<file path="src/rtl/mul_div_unit_if.sv">
// Request/response bundle between the multicycle control FSM (master)
// and the iterative multiply/divide unit (slave).
interface mul_div_unit_if #(
    parameter int WIDTH = 16
);
    logic             start;
    logic [1:0]       func;
    logic [WIDTH-1:0] a;
    logic [WIDTH-1:0] b;
    logic             busy;
    logic             done;
    logic [WIDTH-1:0] lo;
    logic [WIDTH-1:0] hi;
    logic             div_by_zero;

    modport master (
        output start, func, a, b,
        input  busy, done, lo, hi, div_by_zero
    );

    modport slave (
        input  start, func, a, b,
        output busy, done, lo, hi, div_by_zero
    );
endinterface

</file>
<file path="src/rtl/mul_div_unit.sv">
// Iterative radix-2 multiply/divide unit, fixed latency for every func.
//   func: 00 umul, 01 smul, 10 udiv, 11 sdiv
//   lo -> w2_1 write-back (product low / quotient)
//   hi -> w2_2 write-back (product high / remainder)
// Signed ops run on magnitudes; signs are reapplied in the FIX state.
// Build option: define MUL_DIV_UNIT_DIV_EN to include the divider. Without
// it, divide funcs keep the handshake and latency but return zeros, and
// div_by_zero is tied low.
module mul_div_unit #(
    parameter int WIDTH = 16,
    parameter int CNT_W = 5
) (
    input  logic           clk,
    input  logic           reset,
    mul_div_unit_if.slave  bus
);
    typedef enum logic [1:0] {IDLE, RUN, FIX} state_t;

    state_t                 state;
    logic [CNT_W-1:0]       cnt;
    logic                   is_div;
    logic                   neg_q;      // product / quotient negative
    logic [WIDTH-1:0]       opb;        // multiplicand or divisor magnitude
    logic [2*WIDTH-1:0]     acc;        // {hi half, lo half} working register
    logic                   busy_q;
    logic                   done_q;
    logic [WIDTH-1:0]       lo_q;
    logic [WIDTH-1:0]       hi_q;

    logic [WIDTH-1:0]       a_mag;
    logic [WIDTH-1:0]       b_mag;
    logic [WIDTH:0]         mul_sum;
    logic [2*WIDTH-1:0]     mul_next;
    logic [2*WIDTH-1:0]     step_next;
    logic [2*WIDTH-1:0]     prod_fix;

`ifdef MUL_DIV_UNIT_DIV_EN
    logic                   neg_r;      // remainder follows dividend sign
    logic                   b_zero;
    logic [WIDTH-1:0]       a_raw;      // returned unmodified on divide by zero
    logic                   dz_q;
    logic [WIDTH:0]         div_shift;
    logic [WIDTH:0]         div_diff;
    logic [2*WIDTH-1:0]     div_next;
    logic [WIDTH-1:0]       quo_fix;
    logic [WIDTH-1:0]       rem_fix;
`endif

    // Operand magnitudes for the signed funcs (0x8000 maps to 32768 unsigned).
    always_comb begin
        a_mag = bus.a;
        b_mag = bus.b;
        if (bus.func[0] && bus.a[WIDTH-1]) a_mag = -bus.a;
        if (bus.func[0] && bus.b[WIDTH-1]) b_mag = -bus.b;
    end

    // One shift-add multiply step: multiplier sits in acc low half and is
    // consumed LSB first while the partial product grows in from the top.
    always_comb begin
        mul_sum  = {1'b0, acc[2*WIDTH-1:WIDTH]} + (acc[0] ? {1'b0, opb} : {(WIDTH+1){1'b0}});
        mul_next = {mul_sum, acc[WIDTH-1:1]};
    end

`ifdef MUL_DIV_UNIT_DIV_EN
    // One restoring divide step: remainder in hi half, dividend bits shift
    // out of the lo half MSB first while quotient bits shift in at the LSB.
    always_comb begin
        div_shift = acc[2*WIDTH-1:WIDTH-1];
        div_diff  = div_shift - {1'b0, opb};
        if (div_diff[WIDTH])
            div_next = {div_shift[WIDTH-1:0], acc[WIDTH-2:0], 1'b0};
        else
            div_next = {div_diff[WIDTH-1:0], acc[WIDTH-2:0], 1'b1};
    end

    // Select the active datapath step.
    always_comb begin
        step_next = is_div ? div_next : mul_next;
    end

    // Sign correction of quotient and remainder.
    always_comb begin
        quo_fix = neg_q ? -acc[WIDTH-1:0] : acc[WIDTH-1:0];
        rem_fix = neg_r ? -acc[2*WIDTH-1:WIDTH] : acc[2*WIDTH-1:WIDTH];
    end
`else
    // Only the multiplier exists; divide funcs just idle through RUN.
    always_comb begin
        step_next = mul_next;
    end
`endif

    // Sign correction of the full double-width product.
    always_comb begin
        prod_fix = neg_q ? -acc : acc;
    end

    // Control FSM plus datapath registers; all outputs are registered.
    always_ff @(posedge clk or posedge reset) begin
        if (reset) begin
            state  <= IDLE;
            cnt    <= '0;
            is_div <= 1'b0;
            neg_q  <= 1'b0;
            opb    <= '0;
            acc    <= '0;
            busy_q <= 1'b0;
            done_q <= 1'b0;
            lo_q   <= '0;
            hi_q   <= '0;
`ifdef MUL_DIV_UNIT_DIV_EN
            neg_r  <= 1'b0;
            b_zero <= 1'b0;
            a_raw  <= '0;
            dz_q   <= 1'b0;
`endif
        end else begin
            done_q <= 1'b0;
            case (state)
                IDLE: begin
                    if (bus.start) begin
                        state  <= RUN;
                        cnt    <= '0;
                        busy_q <= 1'b1;
                        is_div <= bus.func[1];
                        neg_q  <= bus.func[0] & (bus.a[WIDTH-1] ^ bus.b[WIDTH-1]);
                        opb    <= b_mag;
                        acc    <= {{WIDTH{1'b0}}, a_mag};
`ifdef MUL_DIV_UNIT_DIV_EN
                        neg_r  <= bus.func[0] & bus.a[WIDTH-1];
                        b_zero <= (bus.b == '0);
                        a_raw  <= bus.a;
`endif
                    end
                end
                RUN: begin
                    acc <= step_next;
                    cnt <= cnt + CNT_W'(1);
                    if (cnt == CNT_W'(WIDTH-1))
                        state <= FIX;
                end
                FIX: begin
                    state  <= IDLE;
                    busy_q <= 1'b0;
                    done_q <= 1'b1;
`ifdef MUL_DIV_UNIT_DIV_EN
                    if (is_div) begin
                        if (b_zero) begin
                            lo_q <= '1;
                            hi_q <= a_raw;
                            dz_q <= 1'b1;
                        end else begin
                            lo_q <= quo_fix;
                            hi_q <= rem_fix;
                            dz_q <= 1'b0;
                        end
                    end else begin
                        lo_q <= prod_fix[WIDTH-1:0];
                        hi_q <= prod_fix[2*WIDTH-1:WIDTH];
                        dz_q <= 1'b0;
                    end
`else
                    if (is_div) begin
                        lo_q <= '0;
                        hi_q <= '0;
                    end else begin
                        lo_q <= prod_fix[WIDTH-1:0];
                        hi_q <= prod_fix[2*WIDTH-1:WIDTH];
                    end
`endif
                end
                default: state <= IDLE;
            endcase
        end
    end

    assign bus.busy = busy_q;
    assign bus.done = done_q;
    assign bus.lo   = lo_q;
    assign bus.hi   = hi_q;
`ifdef MUL_DIV_UNIT_DIV_EN
    assign bus.div_by_zero = dz_q;
`else
    assign bus.div_by_zero = 1'b0;
`endif

endmodule

</file>
<file path="src/flat_wrapper.sv">
// flat-port wrapper written by rule: the top's interface ports become plain ports
module mul_div_unit_flat 
#(
    parameter int WIDTH = 16,
    parameter int CNT_W = 5
)
  (clk, reset, bus_start, bus_func, bus_a, bus_b, bus_busy, bus_done, bus_lo, bus_hi, bus_div_by_zero);
  mul_div_unit_if #(.WIDTH(WIDTH)) bus_i ();
  input  logic clk;
  input  logic reset;
  input wire logic [$bits(bus_i.start)-1:0] bus_start;
  input wire logic [$bits(bus_i.func)-1:0] bus_func;
  input wire logic [$bits(bus_i.a)-1:0] bus_a;
  input wire logic [$bits(bus_i.b)-1:0] bus_b;
  output wire logic [$bits(bus_i.busy)-1:0] bus_busy;
  output wire logic [$bits(bus_i.done)-1:0] bus_done;
  output wire logic [$bits(bus_i.lo)-1:0] bus_lo;
  output wire logic [$bits(bus_i.hi)-1:0] bus_hi;
  output wire logic [$bits(bus_i.div_by_zero)-1:0] bus_div_by_zero;
  assign bus_i.start = bus_start;
  assign bus_i.func = bus_func;
  assign bus_i.a = bus_a;
  assign bus_i.b = bus_b;
  assign bus_busy = bus_i.busy;
  assign bus_done = bus_i.done;
  assign bus_lo = bus_i.lo;
  assign bus_hi = bus_i.hi;
  assign bus_div_by_zero = bus_i.div_by_zero;
  mul_div_unit #(.WIDTH(WIDTH), .CNT_W(CNT_W)) u_core (.clk(clk), .reset(reset), .bus(bus_i));
endmodule
</file>
<file path="config.mk">
export PLATFORM = ihp-sg13g2
export DESIGN_NAME = mul_div_unit_flat
export DESIGN_NICKNAME = d
export VERILOG_FILES = /design/src/rtl/mul_div_unit_if.sv /design/src/rtl/mul_div_unit.sv /design/src/flat_wrapper.sv
export SDC_FILE = /design/constraint.sdc
export NUM_CORES = 1
export LEC_CHECK = 0
export BUFFER_PORTS_ARGS = -buffer_cell sg13g2_buf_2
export CORE_ASPECT_RATIO = 1.5
export CORE_MARGIN = 18
export CORE_UTILIZATION = 30
export CTS_CLUSTER_DIAMETER = 200
export DETAILED_ROUTE_END_ITERATION = 8
export GPL_ROUTABILITY_DRIVEN = 0
export HOLD_SLACK_MARGIN = 0.03
export PLACE_DENSITY_LB_ADDON = 0.2
export SYNTH_ARGS = -nofsm -noshare
export SYNTH_HDL_FRONTEND = slang
export SYNTH_SLANG_ARGS = --single-unit
</file>
<file path="constraint.sdc">
create_clock -name clk -period 2.05 [get_ports clk]
set_input_delay 0.41 -clock clk [delete_from_list [all_inputs] [get_ports clk]]
set_output_delay 0.41 -clock clk [all_outputs]
set_load 0.02 [all_outputs]
</file>
==> flow_summary.yaml, run 1 <==
clock_tree:
  cts.sinks: 91
  cts_hold_buf: 0
  path_clk_slew_ns: 0.03
  cts_tree: "done"
  clk_path_buf_depth: 2
  clk_latency_ns: 0.31
  cts_root_buf: "buf_8"
  htreeDepth: 4
  cts_buffers: 17
routing:
  firstDrtPassIters: 4
  vias: 5404
  drt-initial-drc-count: 300
  wirelength_um: 23570
  route.detailed.drc: 0
  wl_per_cell_um: 26.25
  vias_per_cell: 6.018
  ant_nets: 0
floorplan:
  die_area_sq_um: 51380
  n_tap_cell: 0
  fp.dieH_um: 268.8
  chipWidth_um: 191.2
  initial_core_util: 0.3040
  fp.coreArea_sq_um: 35640
  rows: 61
  ios: 72
yosys:
  synth-simple-area-share: 0.2284
  synth_xor_area_frac: 0.1259
  syn_area_sq_um: 10840
  synth_cells: 758
  synth_comb_area_leader: "simple AND/OR/NAND/NOR gates"
  ys_types: 31
  ys_ff_latch: 91
  synth_warnings: 1
  syn_avg_cell_area_sq_um: 14.29
  syn_nets: 795
  ys_seq_area_frac: 0.4114
  synth_compound_area_frac: 0.1651
  synth_flop_cell: "dfrbpq_1"
  muxShareOfSynthArea: 0.005024
timing:
  finalCritPeriodShare: 0.9681
  hold-worst-slack_ns: 0.2798
  skew_ns: 0.03066
  slew_headroom: 0.8794
  period_needed_ns: 1.985
  drv_fanout: 1
  hold_viol: 0
  fmax_mhz: 503.9
  setup_viol: 0
  setup_ws_ns: 0.06533
  rsz0062_at_grt: "yes"
  drv_slew: 0
  worstMarginPinSlew_ns: 0.3023
  final.setup.tns_ns: 0
run_status:
  violations: "fanout limit"
  status: "finished with violations"
worst_setup_path:
  max_stage_delay_ns: 0.22
  endpoint: "u_core.bus.hi[15]"
  arrival_ns: 2.17
  r2r_cells: 11
  crit_type: "flop to flop"
  reg2reg_from: "u_core.acc[16]"
  critPathMaxFanout: 2
  worstPathCellList: "nor4_2, buf_2, and4_1, nand4_1, buf_4, nor4_2, nand3b_1, nand2b_1, o21ai_1, xnor2_1, o21ai_1"
  crit_cells: 11
  startpoint_type: "flop"
  r2r_end: "u_core.bus.hi[15]"
  path_delay_family: "simple AND/OR/NAND/NOR gates"
  critPathSlowestCell: "nand4_1"
  endpoint_kind: "flop"
  reg2reg_slack_ns: 0.07
  cp_num_buf_inv: 2
  cp-startpoint: "u_core.acc[16]"
  cp_data_required_time_ns: 2.23
power:
  power_mw: 8.512
  p_leak_nw: 1485
  power_density_nw_per_um2: 674.9
  peakVddDrop_mv: 10.35
final_layout:
  drive_gt1_frac: 0.1214
  instances_no_fill: 898
  area_growth_pct: 16.39
  diodes: 0
  nets: 932
placement:
  post-place-ws_ns: -0.08966
  placed_cells: 875
  hpwlAfterDp_um: 19280
  io_buffers: 70
run:
  drv_cap: 0
global_route:
  grt_first_pass_wirelength_um: 36800
  grt_max_degree: 17
  grt_pass1_vias: 5524
  grt.overflow.total: 0
  antenna_found_initial: 0
  grtUsageTotal: 0.06240
hold_path:
  hp-class: "flop to flop"
-- metrics by stage --
| stage | util | instance area, sq um |
|---|---|---|
| finish | 0.3539 | 12610 |
| global route | 0.3539 | 12610 |
| CTS | 0.3532 | 12590 |
| detailed placement | 0.3311 | 11800 |
| global placement | 0.3311 | 11800 |
| floorplan | - | 10840 |
-- cell usage after synthesis (14+ instances only) --
cell type | count | area share
nand2_1 | 124 | 0.083
o21ai_1 | 117 | 0.098
dfrbpq_1 | 91 | 0.41
xnor2_1 | 58 | 0.078
nor2_1 | 56 | 0.038
buf_1 | 53 | 0.036
xor2_1 | 36 | 0.048
inv_1 | 35 | 0.018
a21oi_1 | 26 | 0.022
a22oi_1 | 16 | 0.016
a221oi_1 | 14 | 0.019
nor3_1 | 14 | 0.012
-- worst reg2reg max path, delay by kind of cell (launching register included) --
| family | cells | stage delay (ns) |
|---|---|---|
| AND/OR/NAND/NOR | 6 | 1.04 |
| buffers and inverters | 2 | 0.27 |
| AO/OA/AOI/OAI | 2 | 0.21 |
| flip-flops | 1 | 0.18 |
| XOR/XNOR | 1 | 0.16 |
-- cell families after synthesis --
family | count (synthesis)
DFF | 91
AOI/OAI and AO/OA | 182
muxes | 3
other | 1
and+or+nand+nor | 290
xor gates and xnor gates | 94
buffers and inverters | 97
-- sequential cells by signal (all words and copies together) (netlist names), 2 cells and up --
register / count
u_core.opb: 16
u_core.acc: 32
u_core.bus.hi: 16
u_core.bus.lo: 16
u_core.state: 2
u_core.cnt: 5
-- layer usage --
metal / vias up / GRT usage / wire [um] / share of wire
Metal1: 2885 / - / - / -
Metal2: 2447 / 0.1651 / 13360 / 0.57
Metal3: 72 / 0.09152 / 9823 / 0.42
Metal4: 0 / 0.0005975 / 391 / 0.017
Metal5: - / 0 / 0 / 0
-- how the worst min path moves through the flow --
stage / from / slack (ns) / to / cells past startpoint
final: u_core.bus.lo[8] / 0.28 / u_core.bus.lo[8] / 2
after detailed placement: u_core.bus.lo[8] / 0.27 / u_core.bus.lo[8] / 2
after CTS: u_core.bus.lo[8] / 0.28 / u_core.bus.lo[8] / 2
after global placement: u_core.bus.lo[4] / 0.27 / u_core.bus.lo[4] / 2
after floorplan: u_core.opb[14] / 0.29 / u_core.opb[14] / 2
after global routing: bus_b[15] / 0.23 / u_core.opb[15] / 3
-- cells in the final DEF, fill, tap and decap left out, drive strengths merged --
cell type	Yosys	layout
nand2	124	124
a21oi	26	26
nand2b	13	13
nor2b	6	6
buf	62	197
nand4	9	9
mux2	3	3
or4	5	5
or2	11	11
o21ai	117	117
or3	6	6
nand3b	3	3
xor2	36	36
nor3	14	14
and3	8	8
inv	35	40
a22oi	16	16
a221oi	14	14
xnor2	58	58
a21o	9	9
nand3	13	13
and2	8	8
nor4	12	12
dfrbpq	91	91
tielo	1	1
and4	2	2
nor2	56	56
-- layout make-up --
class,count,area (sq um)
Fill cell,2397,23030
Multi-Input combinational cell,569,5704
Inverter,35,192.3
Clock inverter,5,27.22
Sequential cell,91,4462
Tie cell,1,7.258
Timing Repair Buffer,180,1470
Clock buffer,17,749.3
-- power by group --
group / switching, mW / total (mW) / internal [mW]
clock network: 0.569 / 1.75 / 1.18
logic: 1.75 / 3.04 / 1.29
registers: 0.397 / 3.72 / 3.33
total: 2.72 / 8.51 / 5.79
-- what timing repair did --
action	CTS	global route
setup buffers	0	1
hold endpoints to repair	0	0
pin swaps	0	2
gates resized for setup	1	4
setup endpoints to repair	4	6
No activity file was read; power rests on OpenSTA's default activity.
==> run 2: changes to the inputs <==
--- a/config.mk
+++ b/config.mk
@@ -5,12 +5,12 @@
 export SDC_FILE = /design/constraint.sdc
 export NUM_CORES = 1
 export LEC_CHECK = 0
-export BUFFER_PORTS_ARGS = -buffer_cell sg13g2_buf_2
 export CORE_ASPECT_RATIO = 1.5
 export CORE_MARGIN = 18
 export CORE_UTILIZATION = 30
 export CTS_CLUSTER_DIAMETER = 200
 export DETAILED_ROUTE_END_ITERATION = 8
+export DONT_BUFFER_PORTS = 1
 export GPL_ROUTABILITY_DRIVEN = 0
 export HOLD_SLACK_MARGIN = 0.03
 export PLACE_DENSITY_LB_ADDON = 0.2
==> run 2 against run 1 <==
Critical path type unchanged. Via count fell by 2.1%. The run still ends with fanout limit unresolved. First-iteration DRC count decreased by 5.3%. Largest cell class unchanged. Flip-flop and latch count did not move.
==> flow_summary.yaml, run 2 (synthesis gave the netlist of run 1 again) <==
routing:
  ant_nets: 0
  firstDrtPassIters: 4
  route.detailed.drc: 0
  wirelength_um: 23620
  drt-initial-drc-count: 284
  dr_wl_metal3_um: 9688
  dr.max_layer_used: "Metal5"
  wl_per_cell_um: 28.98
  vias: 5288
  vias_per_cell: 6.488
  wl_metal4_um: 903
  wl_metal2_um: 13010
power:
  peakVddDrop_mv: 9.701
  p_leak_nw: 1539
  power_density_nw_per_um2: 706.9
final_layout:
  n_fill_cell: 2371
  final_common_cell: "nand2_1"
  area_growth_pct: 9.310
  final_cell_mix: "nand2_1 (124), o21ai_1 (117), buf_1 (91)"
  drive_gt1_frac: 0.03558
  nets: 849
  diodes: 0
  regMostFlops: "u_core.acc"
  largest_register_ffs: 32
clock_tree:
  htreeDepth: 4
  cts_tree: "done"
  cts_buffers: 17
  clk_latency_ns: 0.30
  cts_root_buf: "buf_8"
  cts.sinks: 91
  clk_path_buf_depth: 2
  path_clk_slew_ns: 0.03
  cts_hold_buf: 0
global_route:
  grt.overflow.total: 0
  grt_pass1_vias: 5352
  antenna_found_initial: 0
  grt_max_degree: 17
  grtUsageTotal: 0.06261
  grt_first_pass_wirelength_um: 36780
worst_setup_path:
  cp_data_required_time_ns: 2.23
  endpoint_kind: "flop"
  crit_type: "flop to flop"
  reg2reg_slack_ns: 0.16
  reg2reg_from: "u_core.acc[0]"
  critPathMaxFanout: 7
  startpoint_type: "flop"
  r2r_cells: 10
  arrival_ns: 2.07
  r2r_end: "u_core.bus.hi[15]"
hold_path:
  hold-path-cell-count: 2
  hold-path-endpoint: "u_core.opb[15]"
  hold_path_startpoint: "bus_b[15]"
  hp-class: "primary input to flop"
timing:
  rsz0062_at_grt: "no"
  setup_viol: 0
  skew_ns: 0.007461
  period_needed_ns: 1.890
  slew_headroom: 0.8065
  hold_viol: 0
  final.setup.tns_ns: 0
  finalCritPeriodShare: 0.9218
  hold-worst-slack_ns: 0.2186
  worstMarginPinSlew_ns: 0.4852
  drv_fanout: 1
  drv_slew: 0
  fmax_mhz: 529.2
floorplan:
  n_tap_cell: 0
  rows: 61
  die_area_sq_um: 51380
  ios: 72
  chipWidth_um: 191.2
  fp.coreArea_sq_um: 35640
  initial_core_util: 0.3040
  fp.dieH_um: 268.8
run_status:
  status: "finished with violations"
  violations: "fanout limit"
placement:
  hpwlAfterDp_um: 19540
  io_buffers: 0
run:
  drv_cap: 0
==> run 2: how the worst max path moves through the flow <==
stage | start | endpoint | cells after the start
6_report | u_core.acc[0] | u_core.bus.hi[15] | 10
3_3_place_gp | bus_a[1] | u_core.acc[14] | 9
2_1_floorplan | bus_a[1] | u_core.acc[14] | 9
5_1_grt | u_core.acc[1] | u_core.bus.hi[3] | 10
4_1_cts | u_core.acc[0] | u_core.bus.hi[15] | 10
3_5_place_dp | bus_a[1] | u_core.acc[14] | 9
==> run 2: metrics by stage <==
step	setup slack, ns	power (mW)	util	std cells	cell area [sq um]
2_1_floorplan	0.3289	5.923	-	758	10840
3_5_place_dp	0.04144	6.670	0.3095	790	11030
4_1_cts	0.1064	8.439	0.3313	812	11810
3_3_place_gp	0.04671	6.605	0.3095	790	11030
5_1_grt	0.04133	8.944	0.3323	815	11840
6_report	0.1604	8.372	0.3323	815	11840
==> run 2: per-layer routing <==
layer	GRT usage	vias up
Metal1	-	2733
Metal2	0.1613	2407
Metal5	0	-
Metal4	0.004183	2
Metal3	0.09240	146
==> run 2: area by class of cell <==
class | instances | area (sq um) | share of cell area
Multi-Input combinational cell | 569 | 5694 | 0.4807
Sequential cell | 91 | 4460 | 0.3765
Clock buffer | 17 | 749.3 | 0.06327
Timing Repair Buffer | 97 | 714.9 | 0.06036
Inverter | 35 | 192.3 | 0.01624
Clock inverter | 5 | 27.22 | 0.002298
Tie cell | 1 | 7.258 | 0.0006127
==> run 2: critical path, stage by stage, from the launching register on <==
cell	delay, ns
dfrbpq_2	0.24
or4_1	0.28
nor4_2	0.23
nand4_1	0.17
buf_2	0.13
nor4_2	0.17
nand3b_1	0.14
nand2b_1	0.12
o21ai_1	0.11
xnor2_1	0.11
o21ai_1	0.06
==> run 2: what timing repair did <==
action	4_1_cts	5_1_grt
gates resized for setup	0	2
setup endpoints to repair	0	8
setup buffers	0	3
==> run 2: report_power, final <==
group / switching [mW] / total [mW] / internal (mW)
sequential: 0.588 / 3.92 / 3.33
clock: 0.563 / 1.74 / 1.17
combinational: 1.54 / 2.72 / 1.17
==> run 3: changes to the inputs <==
--- a/config.mk
+++ b/config.mk
@@ -6,7 +6,7 @@
 export NUM_CORES = 1
 export LEC_CHECK = 0
 export CORE_ASPECT_RATIO = 1.5
-export CORE_MARGIN = 18
+export CORE_MARGIN = 24
 export CORE_UTILIZATION = 30
 export CTS_CLUSTER_DIAMETER = 200
 export DETAILED_ROUTE_END_ITERATION = 8
@@ -14,6 +14,7 @@
 export GPL_ROUTABILITY_DRIVEN = 0
 export HOLD_SLACK_MARGIN = 0.03
 export PLACE_DENSITY_LB_ADDON = 0.2
+export REMOVE_ABC_BUFFERS = 1
 export SYNTH_ARGS = -nofsm -noshare
 export SYNTH_HDL_FRONTEND = slang
 export SYNTH_SLANG_ARGS = --single-unit
==> constraint.sdc (replaced) <==
create_clock -name clk -period 1.7 [get_ports clk]
set_input_delay 0.34 -clock clk [delete_from_list [all_inputs] [get_ports clk]]
set_output_delay 0.34 -clock clk [all_outputs]
set_load 0.02 [all_outputs]
==> run 3 against run 2 <==
The run ends with fanout limit, setup timing unresolved. Cell count grew 8.5%. Worst setup slack lost 0.21 ns. Clock power grew 21%. Flip-flop and latch count is the same.
==> flow_summary.yaml, run 3 (synthesis gave the netlist of run 1 again) <==
power:
  pwr-share-seq: 0.442
  swShare: 0.3185
  p_clk_frac: 0.201
  switching_power_mw: 3.322
  intPower_mw: 7.105
  p_leak_nw: 1467
  power_density_nw_per_um2: 835.2
  combPwrFrac: 0.357
  peakVddDrop_mv: 16.34
timing:
  setup_viol: 2
  skew_ns: 0.006012
  finalCritPeriodShare: 1.031
  fmax_mhz: 570.5
  hold_viol: 0
  period_needed_ns: 1.753
  rsz0062_at_grt: "yes"
  drv_slew: 0
  worstMarginPinSlew_ns: 0.4259
  setup_ws_ns: -0.05299
  slew_headroom: 0.8301
  drv_fanout: 1
run_status:
  violations: "fanout limit, setup timing"
  status: "finished with violations"
placement:
  hpwlAfterDp_um: 19920
  placed_cells: 851
  io_buffers: 0
  post-place-ws_ns: -0.1500
  dpl-instance-area_sq_um: 11530
clock_tree:
  clk_path_buf_depth: 2
  path_clk_slew_ns: 0.03
  htreeDepth: 4
  cts_tree: "done"
  cts_root_buf: "buf_8"
  cts.sinks: 91
  clk_latency_ns: 0.30
  cts_buffers: 17
global_route:
  grt_max_degree: 17
  grt_pass1_vias: 5526
  antenna_found_initial: 0
  grt.overflow.total: 0
  grt_first_pass_wirelength_um: 37710
  grtUsageTotal: 0.05767
worst_setup_path:
  endpoint: "u_core.acc[30]"
  cp_data_required_time_ns: 1.88
  critPathMaxFanout: 7
  startpoint_type: "flop"
  crit_type: "flop to flop"
  cp-startpoint: "u_core.acc[0]"
  arrival_ns: 1.93
  endpoint_kind: "flop"
  r2r_cells: 13
  r2r_end: "u_core.acc[30]"
  reg2reg_from: "u_core.acc[0]"
  reg2reg_slack_ns: -0.05
hold_path:
  hp-class: "primary input to flop"
final_layout:
  final_common_cell: "buf_1"
  final_cell_mix: "buf_1 (137), nand2_1 (121), o21ai_1 (117)"
  final_area_sq_um: 12490
  n_fill_cell: 2349
  area_growth_pct: 15.24
  largest_register_ffs: 32
  diodes: 0
  regMostFlops: "u_core.acc"
  nets: 918
  drive_gt1_frac: 0.06900
  final_util: 0.3551
  instances_no_fill: 884
floorplan:
  chipWidth_um: 203.2
  fp.dieH_um: 280.8
  n_tap_cell: 0
  fp.coreArea_sq_um: 35160
  ios: 72
  initial_core_util: 0.3082
  rows: 60
  die_area_sq_um: 57040
routing:
  wirelength_um: 24010
  route.detailed.drc: 0
  vias: 5393
  vias_per_cell: 6.101
  firstDrtPassIters: 5
  wl_per_cell_um: 27.15
  dr_wl_metal3_um: 10370
  wl_metal2_um: 12880
  wl_metal4_um: 754
  drt-initial-drc-count: 300
  ant_nets: 0
  dr.max_layer_used: "Metal4"
run:
  drv_cap: 0
run 3: per-stage QoR:
stage / hold slack (ns) / total power [mW] / TNS [ns]
3_3_place_gp: 0.2997 / 8.197 / -0.5622
2_1_floorplan: 0.2919 / 6.938 / -40.12
4_1_cts: 0.1359 / 10.41 / -0.09507
6_report: 0.1509 / 10.43 / -0.05818
3_5_place_dp: 0.3039 / 8.249 / -0.9436
5_1_grt: 0.1265 / 11.12 / -1.363
run 3: layer usage:
layer	vias up	GRT usage
Metal5	-	0
Metal4	0	0.003043
Metal3	105	0.08790
Metal2	2420	0.1470
Metal1	2868	-
run 3: power by group through the flow:
stage | Sequential (mW) | Combinational [mW] | Clock [mW]
final | 4.61 | 3.72 | 2.10
after global routing | 4.71 | 4.20 | 2.21
after CTS | 4.63 | 3.64 | 2.13
after detailed placement | 4.65 | 3.60 | 0
after global placement | 4.64 | 3.56 | 0
after floorplan | 4.68 | 2.26 | 0
run 3: layout make-up:
cell class	instances	area, sq um	share of cell area
multi-input combinational	569	5719	0.4580
clock inverter	5	27.22	0.002180
inverter	35	190.5	0.01526
timing repair buffer	166	1326	0.1062
sequential	91	4467	0.3577
clock buffer	17	749.3	0.06001
tie	1	7.258	0.0005812
run 3: what timing repair did:
action / CTS / global route
setup endpoints to repair: 10 / 18
gates cloned: 0 / 0
resized for setup: 9 / 17
pin swaps: 7 / 12
hold buffers: 0 / 0
setup buffers: 4 / 7
run 3: worst min-delay path by stage:
| stage | start | end | cells after the start |
|---|---|---|---|
| after floorplan | u_core.opb[14] | u_core.opb[14] | 2 |
| after global placement | u_core.opb[2] | u_core.opb[2] | 2 |
| after detailed placement | u_core.opb[2] | u_core.opb[2] | 2 |
| after CTS | bus_b[15] | u_core.opb[15] | 2 |
| after global routing | bus_b[15] | u_core.opb[15] | 2 |
| final | bus_b[15] | u_core.opb[15] | 2 |
run 3: worst max-delay path: stages (launching register included):
cell	delay [ns]
dfrbpq_2	0.21
buf_2	0.09
buf_8	0.08
inv_1	0.04
or4_1	0.22
nor2b_1	0.08
a221oi_1	0.14
buf_2	0.13
buf_2	0.09
o21ai_1	0.08
nand2_1	0.06
and3_1	0.13
a221oi_1	0.07
or4_1	0.21
